**src/rtl/wb_rr_arbiter.sv**
```systemverilog
// Round-robin arbiter sharing one Wishbone B4 classic slave port between NUM_MASTERS masters.
// The grant is held for the owner's whole cyc window; a watchdog aborts transfers the slave never acks.
module wb_rr_arbiter #(
  parameter int NUM_MASTERS = 2,
  parameter int AW          = 32,
  parameter int TIMEOUT     = 255
) (
  input  logic                      clk_i,
  input  logic                      rst_n_i,
  input  logic [NUM_MASTERS-1:0]    m_cyc_i,
  input  logic [NUM_MASTERS-1:0]    m_stb_i,
  input  logic [NUM_MASTERS-1:0]    m_we_i,
  input  logic [NUM_MASTERS*AW-1:0] m_adr_i,
  input  logic [NUM_MASTERS*32-1:0] m_dat_i,
  input  logic [NUM_MASTERS*4-1:0]  m_sel_i,
  output logic [31:0]               m_dat_o,
  output logic [NUM_MASTERS-1:0]    m_ack_o,
  output logic [NUM_MASTERS-1:0]    m_err_o,
  output logic                      s_cyc_o,
  output logic                      s_stb_o,
  output logic                      s_we_o,
  output logic [AW-1:0]             s_adr_o,
  output logic [31:0]               s_dat_o,
  output logic [3:0]                s_sel_o,
  input  logic [31:0]               s_dat_i,
  input  logic                      s_ack_i,
  output logic [NUM_MASTERS-1:0]    grant_o,
  output logic [1:0]                state_o
);

  // Handshake: a beat completes in any cycle where cyc & stb & ack are all high; the master
  // may change adr/dat/we/sel only after such a cycle and ends its bus cycle by dropping cyc.

  localparam int PW    = (NUM_MASTERS > 1) ? $clog2(NUM_MASTERS) : 1;
  localparam int WW    = (TIMEOUT > 1) ? $clog2(TIMEOUT + 1) : 1;
  localparam bit WD_EN = (TIMEOUT != 0);

  typedef enum logic [1:0] {
    IDLE  = 2'd0,
    OWNED = 2'd1,
    ABORT = 2'd2
  } state_t;

  state_t                 state_q;
  logic [NUM_MASTERS-1:0] grant_q;
  logic [PW-1:0]          ptr_q;
  logic [PW-1:0]          owner_q;
  logic [WW-1:0]          wdog_q;

  logic [NUM_MASTERS-1:0] grant_d;
  logic [PW-1:0]          owner_d;
  logic                   found;
  logic [PW-1:0]          idx;
  logic                   own_cyc;
  logic                   own_stb;
  logic                   timeout_hit;

  // Next owner: first requester strictly after the last owner, wrapping around.
  always_comb begin
    grant_d = '0;
    owner_d = ptr_q;
    found   = 1'b0;
    idx     = '0;
    for (int off = 1; off <= NUM_MASTERS; off++) begin
      idx = PW'((int'(ptr_q) + off) % NUM_MASTERS);
      if (!found && m_cyc_i[idx]) begin
        found        = 1'b1;
        grant_d[idx] = 1'b1;
        owner_d      = idx;
      end
    end
  end

  // AND-OR mux of the owner's signals; all zero while no grant is held.
  always_comb begin
    own_cyc = |(m_cyc_i & grant_q);
    own_stb = |(m_stb_i & grant_q);
    s_we_o  = |(m_we_i & grant_q);
    s_adr_o = '0;
    s_dat_o = '0;
    s_sel_o = '0;
    for (int i = 0; i < NUM_MASTERS; i++) begin
      if (grant_q[i]) begin
        s_adr_o = s_adr_o | m_adr_i[i*AW +: AW];
        s_dat_o = s_dat_o | m_dat_i[i*32 +: 32];
        s_sel_o = s_sel_o | m_sel_i[i*4 +: 4];
      end
    end
  end

  assign s_cyc_o     = (state_q == OWNED) && own_cyc;
  assign s_stb_o     = s_cyc_o && own_stb;
  assign timeout_hit = WD_EN && s_stb_o && !s_ack_i && (wdog_q == WW'(TIMEOUT - 1));
  assign m_ack_o     = grant_q & {NUM_MASTERS{s_ack_i && (state_q == OWNED)}};
  assign m_err_o     = grant_q & {NUM_MASTERS{timeout_hit}};
  assign m_dat_o     = s_dat_i;
  assign grant_o     = grant_q;
  assign state_o     = state_q;

  always_ff @(posedge clk_i or negedge rst_n_i) begin
    if (!rst_n_i) begin
      state_q <= IDLE;
      grant_q <= '0;
      ptr_q   <= PW'(NUM_MASTERS - 1);
      owner_q <= '0;
      wdog_q  <= '0;
    end else begin
      case (state_q)
        IDLE: begin
          wdog_q <= '0;
          if (found) begin
            grant_q <= grant_d;
            owner_q <= owner_d;
            state_q <= OWNED;
          end
        end
        OWNED: begin
          if (!own_cyc) begin
            grant_q <= '0;
            ptr_q   <= owner_q;
            wdog_q  <= '0;
            state_q <= IDLE;
          end else if (timeout_hit) begin
            wdog_q  <= '0;
            state_q <= ABORT;
          end else if (WD_EN && s_stb_o && !s_ack_i) begin
            wdog_q <= wdog_q + 1'b1;
          end else begin
            wdog_q <= '0;
          end
        end
        ABORT: begin
          // Bus stays released until the aborted owner gives up its cycle.
          if (!own_cyc) begin
            grant_q <= '0;
            ptr_q   <= owner_q;
            state_q <= IDLE;
          end
        end
        default: begin
          grant_q <= '0;
          wdog_q  <= '0;
          state_q <= IDLE;
        end
      endcase
    end
  end

endmodule

```
**config.mk**
```make
export PLATFORM = asap7
export DESIGN_NAME = wb_rr_arbiter
export DESIGN_NICKNAME = d
export VERILOG_FILES = /design/src/rtl/wb_rr_arbiter.sv
export SDC_FILE = /design/constraint.sdc
export NUM_CORES = 1
export LEC_CHECK = 0
export ABC_AREA = 0
export BUFFER_PORTS_ARGS = -buffer_cell BUFx2_ASAP7_75t_R
export CORE_MARGIN = 1
export CORE_UTILIZATION = 29
export CORNER = BC
export CTS_CLUSTER_SIZE = 25
export DETAILED_ROUTE_END_ITERATION = 12
export GPL_ROUTABILITY_DRIVEN = 0
export MAX_ROUTING_LAYER = M5
export PLACE_DENSITY_LB_ADDON = 0.25
export SLEW_MARGIN = 20
export SYNTH_ARGS = -nofsm -noshare
export SYNTH_HDL_FRONTEND = slang
export SYNTH_SLANG_ARGS = --single-unit
```
**constraint.sdc**
```tcl
# times in ps, capacitances in fF
create_clock -name clk_i -period 200 [get_ports clk_i]
set_input_delay 50 -clock clk_i [delete_from_list [all_inputs] [get_ports clk_i]]
set_output_delay 50 -clock clk_i [all_outputs]
set_load 3 [all_outputs]
```
==> results of run 1 <==
==> cell families (layout without fill, tap and decap cells) <==
logic type | Yosys count | after routing | share of synthesized area
compound gates | 87 | 87 | 0.469
buf+inv | 58 | 283 | 0.166
simple gates | 29 | 29 | 0.112
flops | 14 | 14 | 0.224
xor+xnor | 4 | 4 | 0.0271
other cells | 1 | 14 | 0.00185
==> layout make-up <==
| class | instances | share of cell area |
|---|---|---|
| tie | 14 | 0.0116 |
| timing repair buffer | 269 | 0.538 |
| multi-input combinational | 120 | 0.297 |
| tap | 66 | 0.0365 |
| clock buffer | 4 | 0.00746 |
| sequential | 14 | 0.101 |
| inverter | 10 | 0.00912 |
==> timing repair <==
item                       in CTS  in global routing
pin swaps                      45                 26
resized for setup             224                 62
setup buffers                   7                 13
setup endpoints to repair      76                 76
cloned                         10                  3
hold buffers                    0                  0
==> registers in the layout, summed over array words and instances, names as in the netlist <==
name     cells
state_o      2
ptr_q        1
grant_o      2
owner_q      1
wdog_q       8
==> cells in the final DEF, fill, tap and decap left out, types with 2 or more instances in the layout <==
master	netlist	layout
TIEHIx1	1	14
AO32x1	3	3
BUFx6f	0	89
AND3x4	0	2
BUFx12f	0	10
INVx1	10	7
OAI21x1	3	3
AO21x1	3	3
XOR2x2	3	3
BUFx3	0	22
INVx2	0	3
AND2x2	8	7
DFFASRHQNx1	14	14
BUFx4	0	2
NAND2x1	5	5
AO22x2	0	70
AND3x1	8	6
OR4x1	2	2
BUFx2	48	149
OA211x2	3	3
==> power by group <==
group	switching [W]	leakage (nW)	internal, W	total [W]
registers	0.0000127	1.47	0.000101	0.000114
logic	0.000741	33.6	0.00109	0.00183
clock network	0.0000348	0.283	0.0000426	0.0000774
==> through the flow <==
step | power [W] | hold slack [ps] | utilization
6_report | 0.00202 | 19.9 | 0.661
5_1_grt | 0.00207 | 20.0 | 0.661
4_1_cts | 0.00180 | 20.9 | 0.622
3_5_place_dp | 0.00111 | 44.3 | 0.511
3_3_place_gp | 0.00111 | 43.9 | 0.511
2_1_floorplan | 0.000740 | 24.2 | -
==> worst paths after layout <==
| kind | endpoint | from | slack [ps] |
|---|---|---|---|
| min in group clk_i | ptr_q | ptr_q | 45 |
| worst max-delay path | m_err_o[0] | wdog_q[2] | -35 |
| worst max register to register | wdog_q[7] | state_o[0] | 12 |
| worst min-delay path | wdog_q[0] | rst_n_i | 20 |
| max in group asynchronous | ptr_q | rst_n_i | 152 |
| worst min register to register | ptr_q | ptr_q | 45 |
==> routing by layer <==
layer | global-route usage | up-vias | wire length [um]
M1 | - | 1170 | -
M2 | 0.273 | 1579 | 472
M3 | 0.195 | 383 | 508
M4 | 0.130 | 172 | 340
M5 | 0.0526 | 0 | 106
M6 | - | 0 | 0
M7 | - | - | 0
==> run summary, run 1 <==
Placed cell count - 465
Worst hold-check path type - input port to asynchronous set/reset pin
Multi-input gate area - 15.7 sq um
Leakage - 35.4 nW
Clock tree root buffer cell - BUFx2
Top post-synthesis cells by count - AO22x1, BUFx2, DFFASRHQNx1
# setup viols final - 74
First-pass iteration count of the detailed router - 4
Fillcell total - 417
#FFs+latches synth - 14
Initial Utilization - 0.296
Syn_area_per_cell - 0.123 sq um
Tightest Pin Transition - 47.8 ps
Syn Inst Count - 193
Total number of vias - 3304
Max-cap violations - 0
CTS tree - built
Largest area contributor in the netlist - AO22x1
Failing checks - setup timing
Ranking of synthesized cells by area - AO22x1, DFFASRHQNx1, BUFx2, AND2x2, AND3x1
CP peak stage delay - 45 ps
Routed wire length per instance - 2.87 um
Crit Path Max Fanout - 3
Remaining Overflow, GRT - 0
Core area - 79.9 sq um
Detailed placement HPWL - 1.06 mm
Top delay family on crit path - simple AND/OR/NAND/NOR gates
Clock Skew - 2.36 ps
Worst Setup End Kind - output pin
Pwr dens - 38300 mW/mm^2
Seq/Total Area, Yosys - 0.224
Slew Limit Headroom - 0.851
Top FF cell, synth - DFFASRHQNx1
Die W - 11.0 um
Critical-path cell with the highest stage delay - DFFASRHQNx1
Final setup TNS - -1874 ps
Final hold vios - 0
Synthesized area - 23.7 sq um
Worst Path Required - 150 ps
Largest net degree at the start of global routing - 23
Area grow syn2layout - 123%
Final instance area - 52.8 sq um
Most common cell in the netlist - AO22x1
Die Y - 11.0 um
Antenna viol nets, final - 0
I/O pin count - 288
Max Transition Viols Final - 0
Clock Tree Buf Depth - 2
FMAX - 4250 MHz
Diodes inserted - 0
Synth warn - 1
Final net count - 609
Share of post-route cells with drive strength above 1 - 0.852
Post-synth top area share - 0.394
Placed cell areas - 40.8 sq um
R2R depth - 6
Setup WS post-layout - -35.1 ps
RSZ-0062 raised after global routing - yes
WP depth - 5
CTS sink cnt - 14
DRT iter0 DRCs - 65
Minimum clock period - 235 ps
Total CTS buffers - 3
Drt drc - 0
Worst Path Buf+Inv - 2
Place WS - -6.85 ps
Drt via density - 6.65
Crit-path cells - OR4x1 -> OR5x1 -> INVx2 -> AND3x4 -> BUFx6f
Register area - 5.31 sq um
Layout Cells excl Fill - 497
Worst setup SP type - register
First-pass GRT wire length - 1.90 mm
Run status - finished with violations
Worst path arrival time - 185 ps
Gr usage total - 0.168
PortBufs - 223
Clk Latency, worst-skew pair - 32 ps
FP Rows - 33
H-tree levels - 1
Fraction of registers with async set/reset - 1.00
Yosys cell types - 25
Final wirelength - 1.43 mm
DIE AREA - 122 sq um
Worst-path clk slew - 19 ps
Final period util - 1.18
CP Class - register to output pin
Vias in the first global route - 3078
Peak supply drop - 0.0118 V
(Power assumes the default switching activity.)
==> run 2: changes to the inputs <==
BUFFER_PORTS_ARGS = -buffer_cell BUFx4_ASAP7_75t_R   (was -buffer_cell BUFx2_ASAP7_75t_R)
==> run 2 against run 1 <==
Effect of this change: the run still ends with setup timing unresolved; design area up 8.6%; non-clock buffer count down 5; count of clock-buffer cells in the layout unchanged; routed wire length up 3.3%; die area unchanged; register-to-register slack better by 8 ps; worst hold slack worse by 3.6 ps; highest routed layer unchanged; sequential power about the same; largest cell class unchanged; worst setup slack worse by 0.49 ps; power up 2.9%.
==> run summary, run 2 (synthesized netlist as in run 1, its figures left out) <==
Worst Path Buf+Inv - 2 (unchanged)
Run status - finished with violations (unchanged)
Leakage - 40.6 nW (was 35.4 nW)
CP Class - register to output pin (unchanged)
Failing checks - setup timing (unchanged)
Worst Path Required - 150 ps (about the same)
Final setup TNS - -1493 ps (was -1874 ps)
Pwr dens - 36300 mW/mm^2 (was 38300 mW/mm^2)
M2 Wirelength - 509 um (was 472 um)
Cts hold-fix bufs - 0 (unchanged)
Crit Path Max Fanout - 3 (unchanged)
Commonest non-fill, non-tap cells in the layout - BUFx4, BUFx6f, AO22x2 (was BUFx2, BUFx6f, AO22x2)
CTS sink cnt - 14 (unchanged)
Die Y - 11.0 um (unchanged)
DIE AREA - 122 sq um (unchanged)
I/O pin count - 288 (unchanged)
Placed cell areas - 47.1 sq um (was 40.8 sq um)
Worst Setup End Kind - output pin (unchanged)
FP Rows - 33 (unchanged)
Tot Pwr - 0.00208 W (was 0.00202 W)
RSZ-0062 raised after global routing - yes (unchanged)
Drt via density - 6.89 (was 6.65)
Clk Latency, worst-skew pair - 32 ps (about the same)
Drt drc - 0 (unchanged)
Final wirelength - 1.47 mm (was 1.43 mm)
Largest register by flop count - wdog_q (unchanged)
Layout Cells excl Fill - 492 (was 497)
Commonest non-fill, non-tap cell in the layout - BUFx4 (was BUFx2)
Max reg flops - 8 (unchanged)
Max-cap violations - 0 (unchanged)
Total number of vias - 3388 (was 3304)
Fillcell total - 352 (was 417)
Total CTS buffers - 3 (unchanged)
Initial Utilization - 0.296 (unchanged)
CTS tree - built (unchanged)
Setup WS post-layout - -35.6 ps (was -35.1 ps)
Share of post-route cells with drive strength above 1 - 0.850 (was 0.852)
Final instance area - 57.3 sq um (was 52.8 sq um)
Vias in the first global route - 3133 (was 3078)
Crit-path cells - OR4x1 -> OR5x1 -> INVx2 -> AND3x4 -> BUFx6f (unchanged)
Clock Tree Buf Depth - 2 (unchanged)
# setup viols final - 76 (was 74)
First-pass iteration count of the detailed router - 3 (was 4)
Worst setup SP type - register (unchanged)
M3 Routed Length - 520 um (was 508 um)
Worst path arrival time - 186 ps (was 185 ps)
Top delay family on crit path - simple AND/OR/NAND/NOR gates (unchanged)
Die W - 11.0 um (unchanged)
FMAX - 4250 MHz (about the same)
Top Metal Used - M5 (unchanged)
Final net count - 604 (was 609)
First-pass GRT wire length - 2.03 mm (was 1.90 mm)
Routed wire length per instance - 3.00 um (was 2.87 um)
Area grow syn2layout - 142% (was 123%)
Worst hold-check path type - input port to asynchronous set/reset pin (unchanged)
Detailed placement HPWL - 1.09 mm (was 1.06 mm)
M4 wire length - 328 um (was 340 um)
Placed cell count - 463 (was 465)
Minimum clock period - 236 ps (was 235 ps)
Gr usage total - 0.179 (was 0.168)
Clock tree root buffer cell - BUFx2 (unchanged)
Final hold vios - 0 (unchanged)
Remaining Overflow, GRT - 0 (unchanged)
PortBufs - 223 (unchanged)
Tightest Pin Transition - 41.2 ps (was 47.8 ps)
CP peak stage delay - 45 ps (about the same)
Peak supply drop - 0.0111 V (was 0.0118 V)
Core area - 79.9 sq um (unchanged)
Critical-path cell with the highest stage delay - DFFASRHQNx1 (unchanged)
Antenna viol nets, final - 0 (unchanged)
H-tree levels - 1 (unchanged)
Diodes inserted - 0 (unchanged)
Largest net degree at the start of global routing - 26 (was 23)
Fin util - 0.717 (was 0.661)
Clock Skew - 2.25 ps (was 2.36 ps)
Final period util - 1.18 (about the same)
Max Transition Viols Final - 0 (unchanged)
Slew Limit Headroom - 0.871 (was 0.851)
Worst-path clk slew - 20 ps (was 19 ps)
DRT iter0 DRCs - 115 (was 65)
[run 2: metrics by stage]
stage | worst slack [ps] | hold WS, ps
floorplan | -7.01 | 24.2
global placement | -14.0 | 44.1
detailed placement | -16.3 | 45.0
CTS | -36.0 | 17.8
global route | -42.9 | 15.7
finish | -35.6 | 16.3
[run 2: path summary, 6_finish.rpt]
path | from | end | slack [ps] | cells after the start
min in group clk_i | ptr_q | ptr_q | 46 | 1
hold / removal | rst_n_i | wdog_q[0] | 16 | 1
setup / recovery | wdog_q[2] | m_err_o[0] | -36 | 5
max in group asynchronous | rst_n_i | ptr_q | 160 | 1
setup reg to reg | state_o[1] | wdog_q[7] | 20 | 5
hold reg to reg | ptr_q | ptr_q | 46 | 1
[run 2: final cells by class]
cell class              count  area [sq um]  share of cell area
repair buffers            264          32.9               0.574
clock buffers               4         0.394             0.00687
flip-flops and latches     14          5.31              0.0926
well taps                  66          1.92              0.0336
tie cells                  14         0.612              0.0107
multi-input cells         120          15.7               0.274
inverters                  10         0.481             0.00840
[run 2: layer usage]
| layer | vias up | track usage |
|---|---|---|
| M1 | 1160 | - |
| M2 | 1670 | 0.298 |
| M3 | 393 | 0.207 |
| M4 | 165 | 0.132 |
| M5 | 0 | 0.0543 |
| M6 | 0 | - |
| M7 | - | - |
[run 2: power breakdown]
| part | switching (W) | internal (W) |
|---|---|---|
| sequential | 0.0000126 | 0.000101 |
| clock | 0.0000366 | 0.0000426 |
| combinational | 0.000744 | 0.00115 |
| total | 0.000793 | 0.00129 |
[run 2: what timing repair did]
item                                    CTS  global route
pin swaps                                47            16
setup buffers                             8             7
endpoints found under the setup margin   76            77
gates cloned                             12             4
resized for setup                       274            32
==> run 3: changes to the inputs <==
CORE_UTILIZATION = 32   (was 29)
clock period = 260 ps   (was 200 ps; I/O delays follow)
==> run 3 against run 2 <==
Effect of this change: the run still ends with setup timing unresolved; clock power down 25%; count of clock-buffer cells in the layout stayed put; critical path depth shrank 1; sequential power shrank 22%; first-iteration DRC count up 11%; combinational power decreased by 53%; flip-flop and latch count unchanged; die area is 7.7% lower; power fell by 50%; critical path type unchanged.
==> run summary, run 3 (synthesized netlist as in run 1, its figures left out) <==
Run status - finished with violations (unchanged)
Failing checks - setup timing (unchanged)
Max Transition Viols Final - 0 (unchanged)
Worst Setup End Kind - output pin (unchanged)
Initial Utilization - 0.331 (was 0.296)
Gr usage total - 0.166 (was 0.179)
DRT iter0 DRCs - 128 (was 115)
Crit-path cells - INVx1 -> BUFx4 -> AO22x1 -> BUFx4 (was OR4x1 -> OR5x1 -> INVx2 -> AND3x4 -> BUFx6f)
Final hold vios - 0 (unchanged)
Commonest non-fill, non-tap cell in the layout - BUFx4 (unchanged)
Critical-path cell with the highest stage delay - DFFASRHQNx1 (unchanged)
Total number of vias - 3151 (was 3388)
Setup WS post-layout - -0.862 ps (was -35.6 ps)
Share of post-route cells with drive strength above 1 - 0.657 (was 0.850)
Clock Tree Buf Depth - 2 (unchanged)
Largest net degree at the start of global routing - 70 (was 26)
Worst path arrival time - 196 ps (was 186 ps)
PortBufs - 223 (unchanged)
Commonest non-fill, non-tap cells in the layout - BUFx4, AO22x1, DFFASRHQNx1, TIEHIx1, BUFx3 (was BUFx4, BUFx6f, AO22x2)
Drt via density - 6.86 (was 6.89)
Worst hold-check path type - input port to asynchronous set/reset pin (unchanged)
Fillcell total - 416 (was 352)
Max reg flops - 8 (unchanged)
Clock Skew - 2.12 ps (was 2.25 ps)
Diodes inserted - 0 (unchanged)
Remaining Overflow, GRT - 0 (unchanged)
CTS sink cnt - 14 (unchanged)
Final wirelength - 1.25 mm (was 1.47 mm)
Register area - 5.31 sq um (unchanged)
Switching share of power - 0.436 (was 0.381)
Minimum clock period - 261 ps
Die Y - 10.6 um (was 11.0 um)
H-tree levels - 1 (unchanged)
Worst setup SP type - register (unchanged)
Top delay family on crit path - buffers and inverters (was simple AND/OR/NAND/NOR gates)
Tightest Pin Transition - 81.6 ps (was 41.2 ps)
I/O pin count - 288 (unchanged)
Top Metal Used - M5 (unchanged)
Die W - 10.6 um (was 11.0 um)
Leakage - 27.4 nW (was 40.6 nW)
Clk Latency, worst-skew pair - 31 ps (was 32 ps)
Largest register by flop count - wdog_q (unchanged)
First-pass iteration count of the detailed router - 4 (was 3)
Total CTS buffers - 3 (unchanged)
Internal - 0.000587 W (was 0.00129 W)
Worst Path Buf+Inv - 3 (was 2)
Area grow syn2layout - 98.4% (was 142%)
CP dominant cell by count - BUFx4
Core area - 71.4 sq um (was 79.9 sq um)
FP Rows - 31 (was 33)
Final period util - 1.00
DIE AREA - 112 sq um (was 122 sq um)
CP Class - register to output pin (unchanged)
Antenna viol nets, final - 0 (unchanged)
CTS tree - built (unchanged)
Pwr dens - 22200 mW/mm^2 (was 36300 mW/mm^2)
Clock share of power - 0.057 (was 0.038)
# setup viols final - 3 (was 76)
Routed wire length per instance - 2.72 um (was 3.00 um)
M3 Routed Length - 403 um (was 520 um)
Gate power share - 0.858 (was 0.907)
Vias in the first global route - 2864 (was 3133)
P_sw - 0.000454 W (was 0.000793 W)
Cts hold-fix bufs - 0 (unchanged)
Drt drc - 0 (unchanged)
Tot Pwr - 0.00104 W (was 0.00208 W)
Final net count - 575 (was 604)
Slew Limit Headroom - 0.745 (was 0.871)
Worst-path clk slew - 19 ps (was 20 ps)
Seq pwr share - 0.085 (was 0.055)
First-pass GRT wire length - 1.74 mm (was 2.03 mm)
M2 Wirelength - 436 um (was 509 um)
Multi-input gate area - 14.4 sq um (was 15.7 sq um)
Max-cap violations - 0 (unchanged)
Peak supply drop - 0.00821 V (was 0.0111 V)
Worst Path Required - 195 ps (was 150 ps)
Crit Path Max Fanout - 65 (was 3)
M4 wire length - 280 um (was 328 um)
CP peak stage delay - 41 ps (was 45 ps)
Detailed placement HPWL - 1.04 mm (was 1.09 mm)
FMAX - 3830 MHz
Clock tree root buffer cell - BUFx2 (unchanged)
Place WS - 17.0 ps (was -16.3 ps)
RSZ-0062 raised after global routing - yes (unchanged)
## run 3: cell count changes in the layout (fill, tap and decap cells not counted)
| cell | before | now |
|---|---|---|
| BUFx6f | 91 | 1 |
| BUFx4 | 146 | 222 |
| AO22x1 | 1 | 71 |
| AO22x2 | 70 | 0 |
| BUFx12f | 13 | 0 |
| AND3x1 | 6 | 8 |
| AND3x4 | 2 | 0 |
| AND4x1 | 1 | 0 |
| AND4x2 | 0 | 1 |
| BUFx3 | 11 | 10 |
| BUFx4f | 3 | 2 |
| INVx1 | 7 | 8 |
| INVx2 | 3 | 2 |
## run 3: area by class of cell
type / instances / area share
Multi-Input combinational cell: 120 / 0.308
Timing Repair Buffer: 235 / 0.509
Inverter: 10 / 0.00994
Sequential cell: 14 / 0.113
Clock buffer: 4 / 0.00839
Tap cell: 62 / 0.0385
Tie cell: 14 / 0.0130
## run 3: path summary, 6_finish.rpt
path | from | end | slack [ps] | depth (start not counted)
worst max-delay path | grant_o[0] | s_dat_o[17] | -0.9 | 4
worst min-delay path | rst_n_i | wdog_q[7] | 33 | 1
worst max register to register | state_o[1] | wdog_q[7] | 75 | 5
worst min register to register | ptr_q | ptr_q | 45 | 1
max in group asynchronous | rst_n_i | ptr_q | 204 | 1
min in group clk_i | ptr_q | ptr_q | 45 | 1
## run 3: power by group through the flow
stage	logic (W)	clock network, W	registers [W]
2_1_floorplan	0.000480	0	0.0000885
3_3_place_gp	0.000883	0	0.0000898
3_5_place_dp	0.000880	0	0.0000900
4_1_cts	0.000890	0.0000595	0.0000882
5_1_grt	0.000920	0.0000629	0.0000895
6_report	0.000894	0.0000593	0.0000890
## run 3: metal layers
metal / vias to the layer above / track usage
M1: 1102 / -
M2: 1517 / 0.294
M3: 347 / 0.171
M4: 185 / 0.109
M5: 0 / 0.0725
M6: 0 / -
M7: - / -
## run 3: metrics by stage
stage               std cells  utilization  TNS, ps  cell area (sq um)  hold slack, ps
finish                    459        0.657    -1.68               46.9            32.8
global route              459        0.657    -3.15               46.9            31.2
CTS                       457        0.654        0               46.7            33.3
detailed placement        449        0.643        0               45.9            45.0
global placement          449        0.643        0               45.9            44.3
floorplan                 206            -        0               24.2            39.2
## run 3: what timing repair did
item	CTS	global route
hold endpoints to repair	0	0
setup endpoints to repair	2	3
setup buffers	4	2
resized for setup	3	4
pin swaps	1	3
cloned	0	0
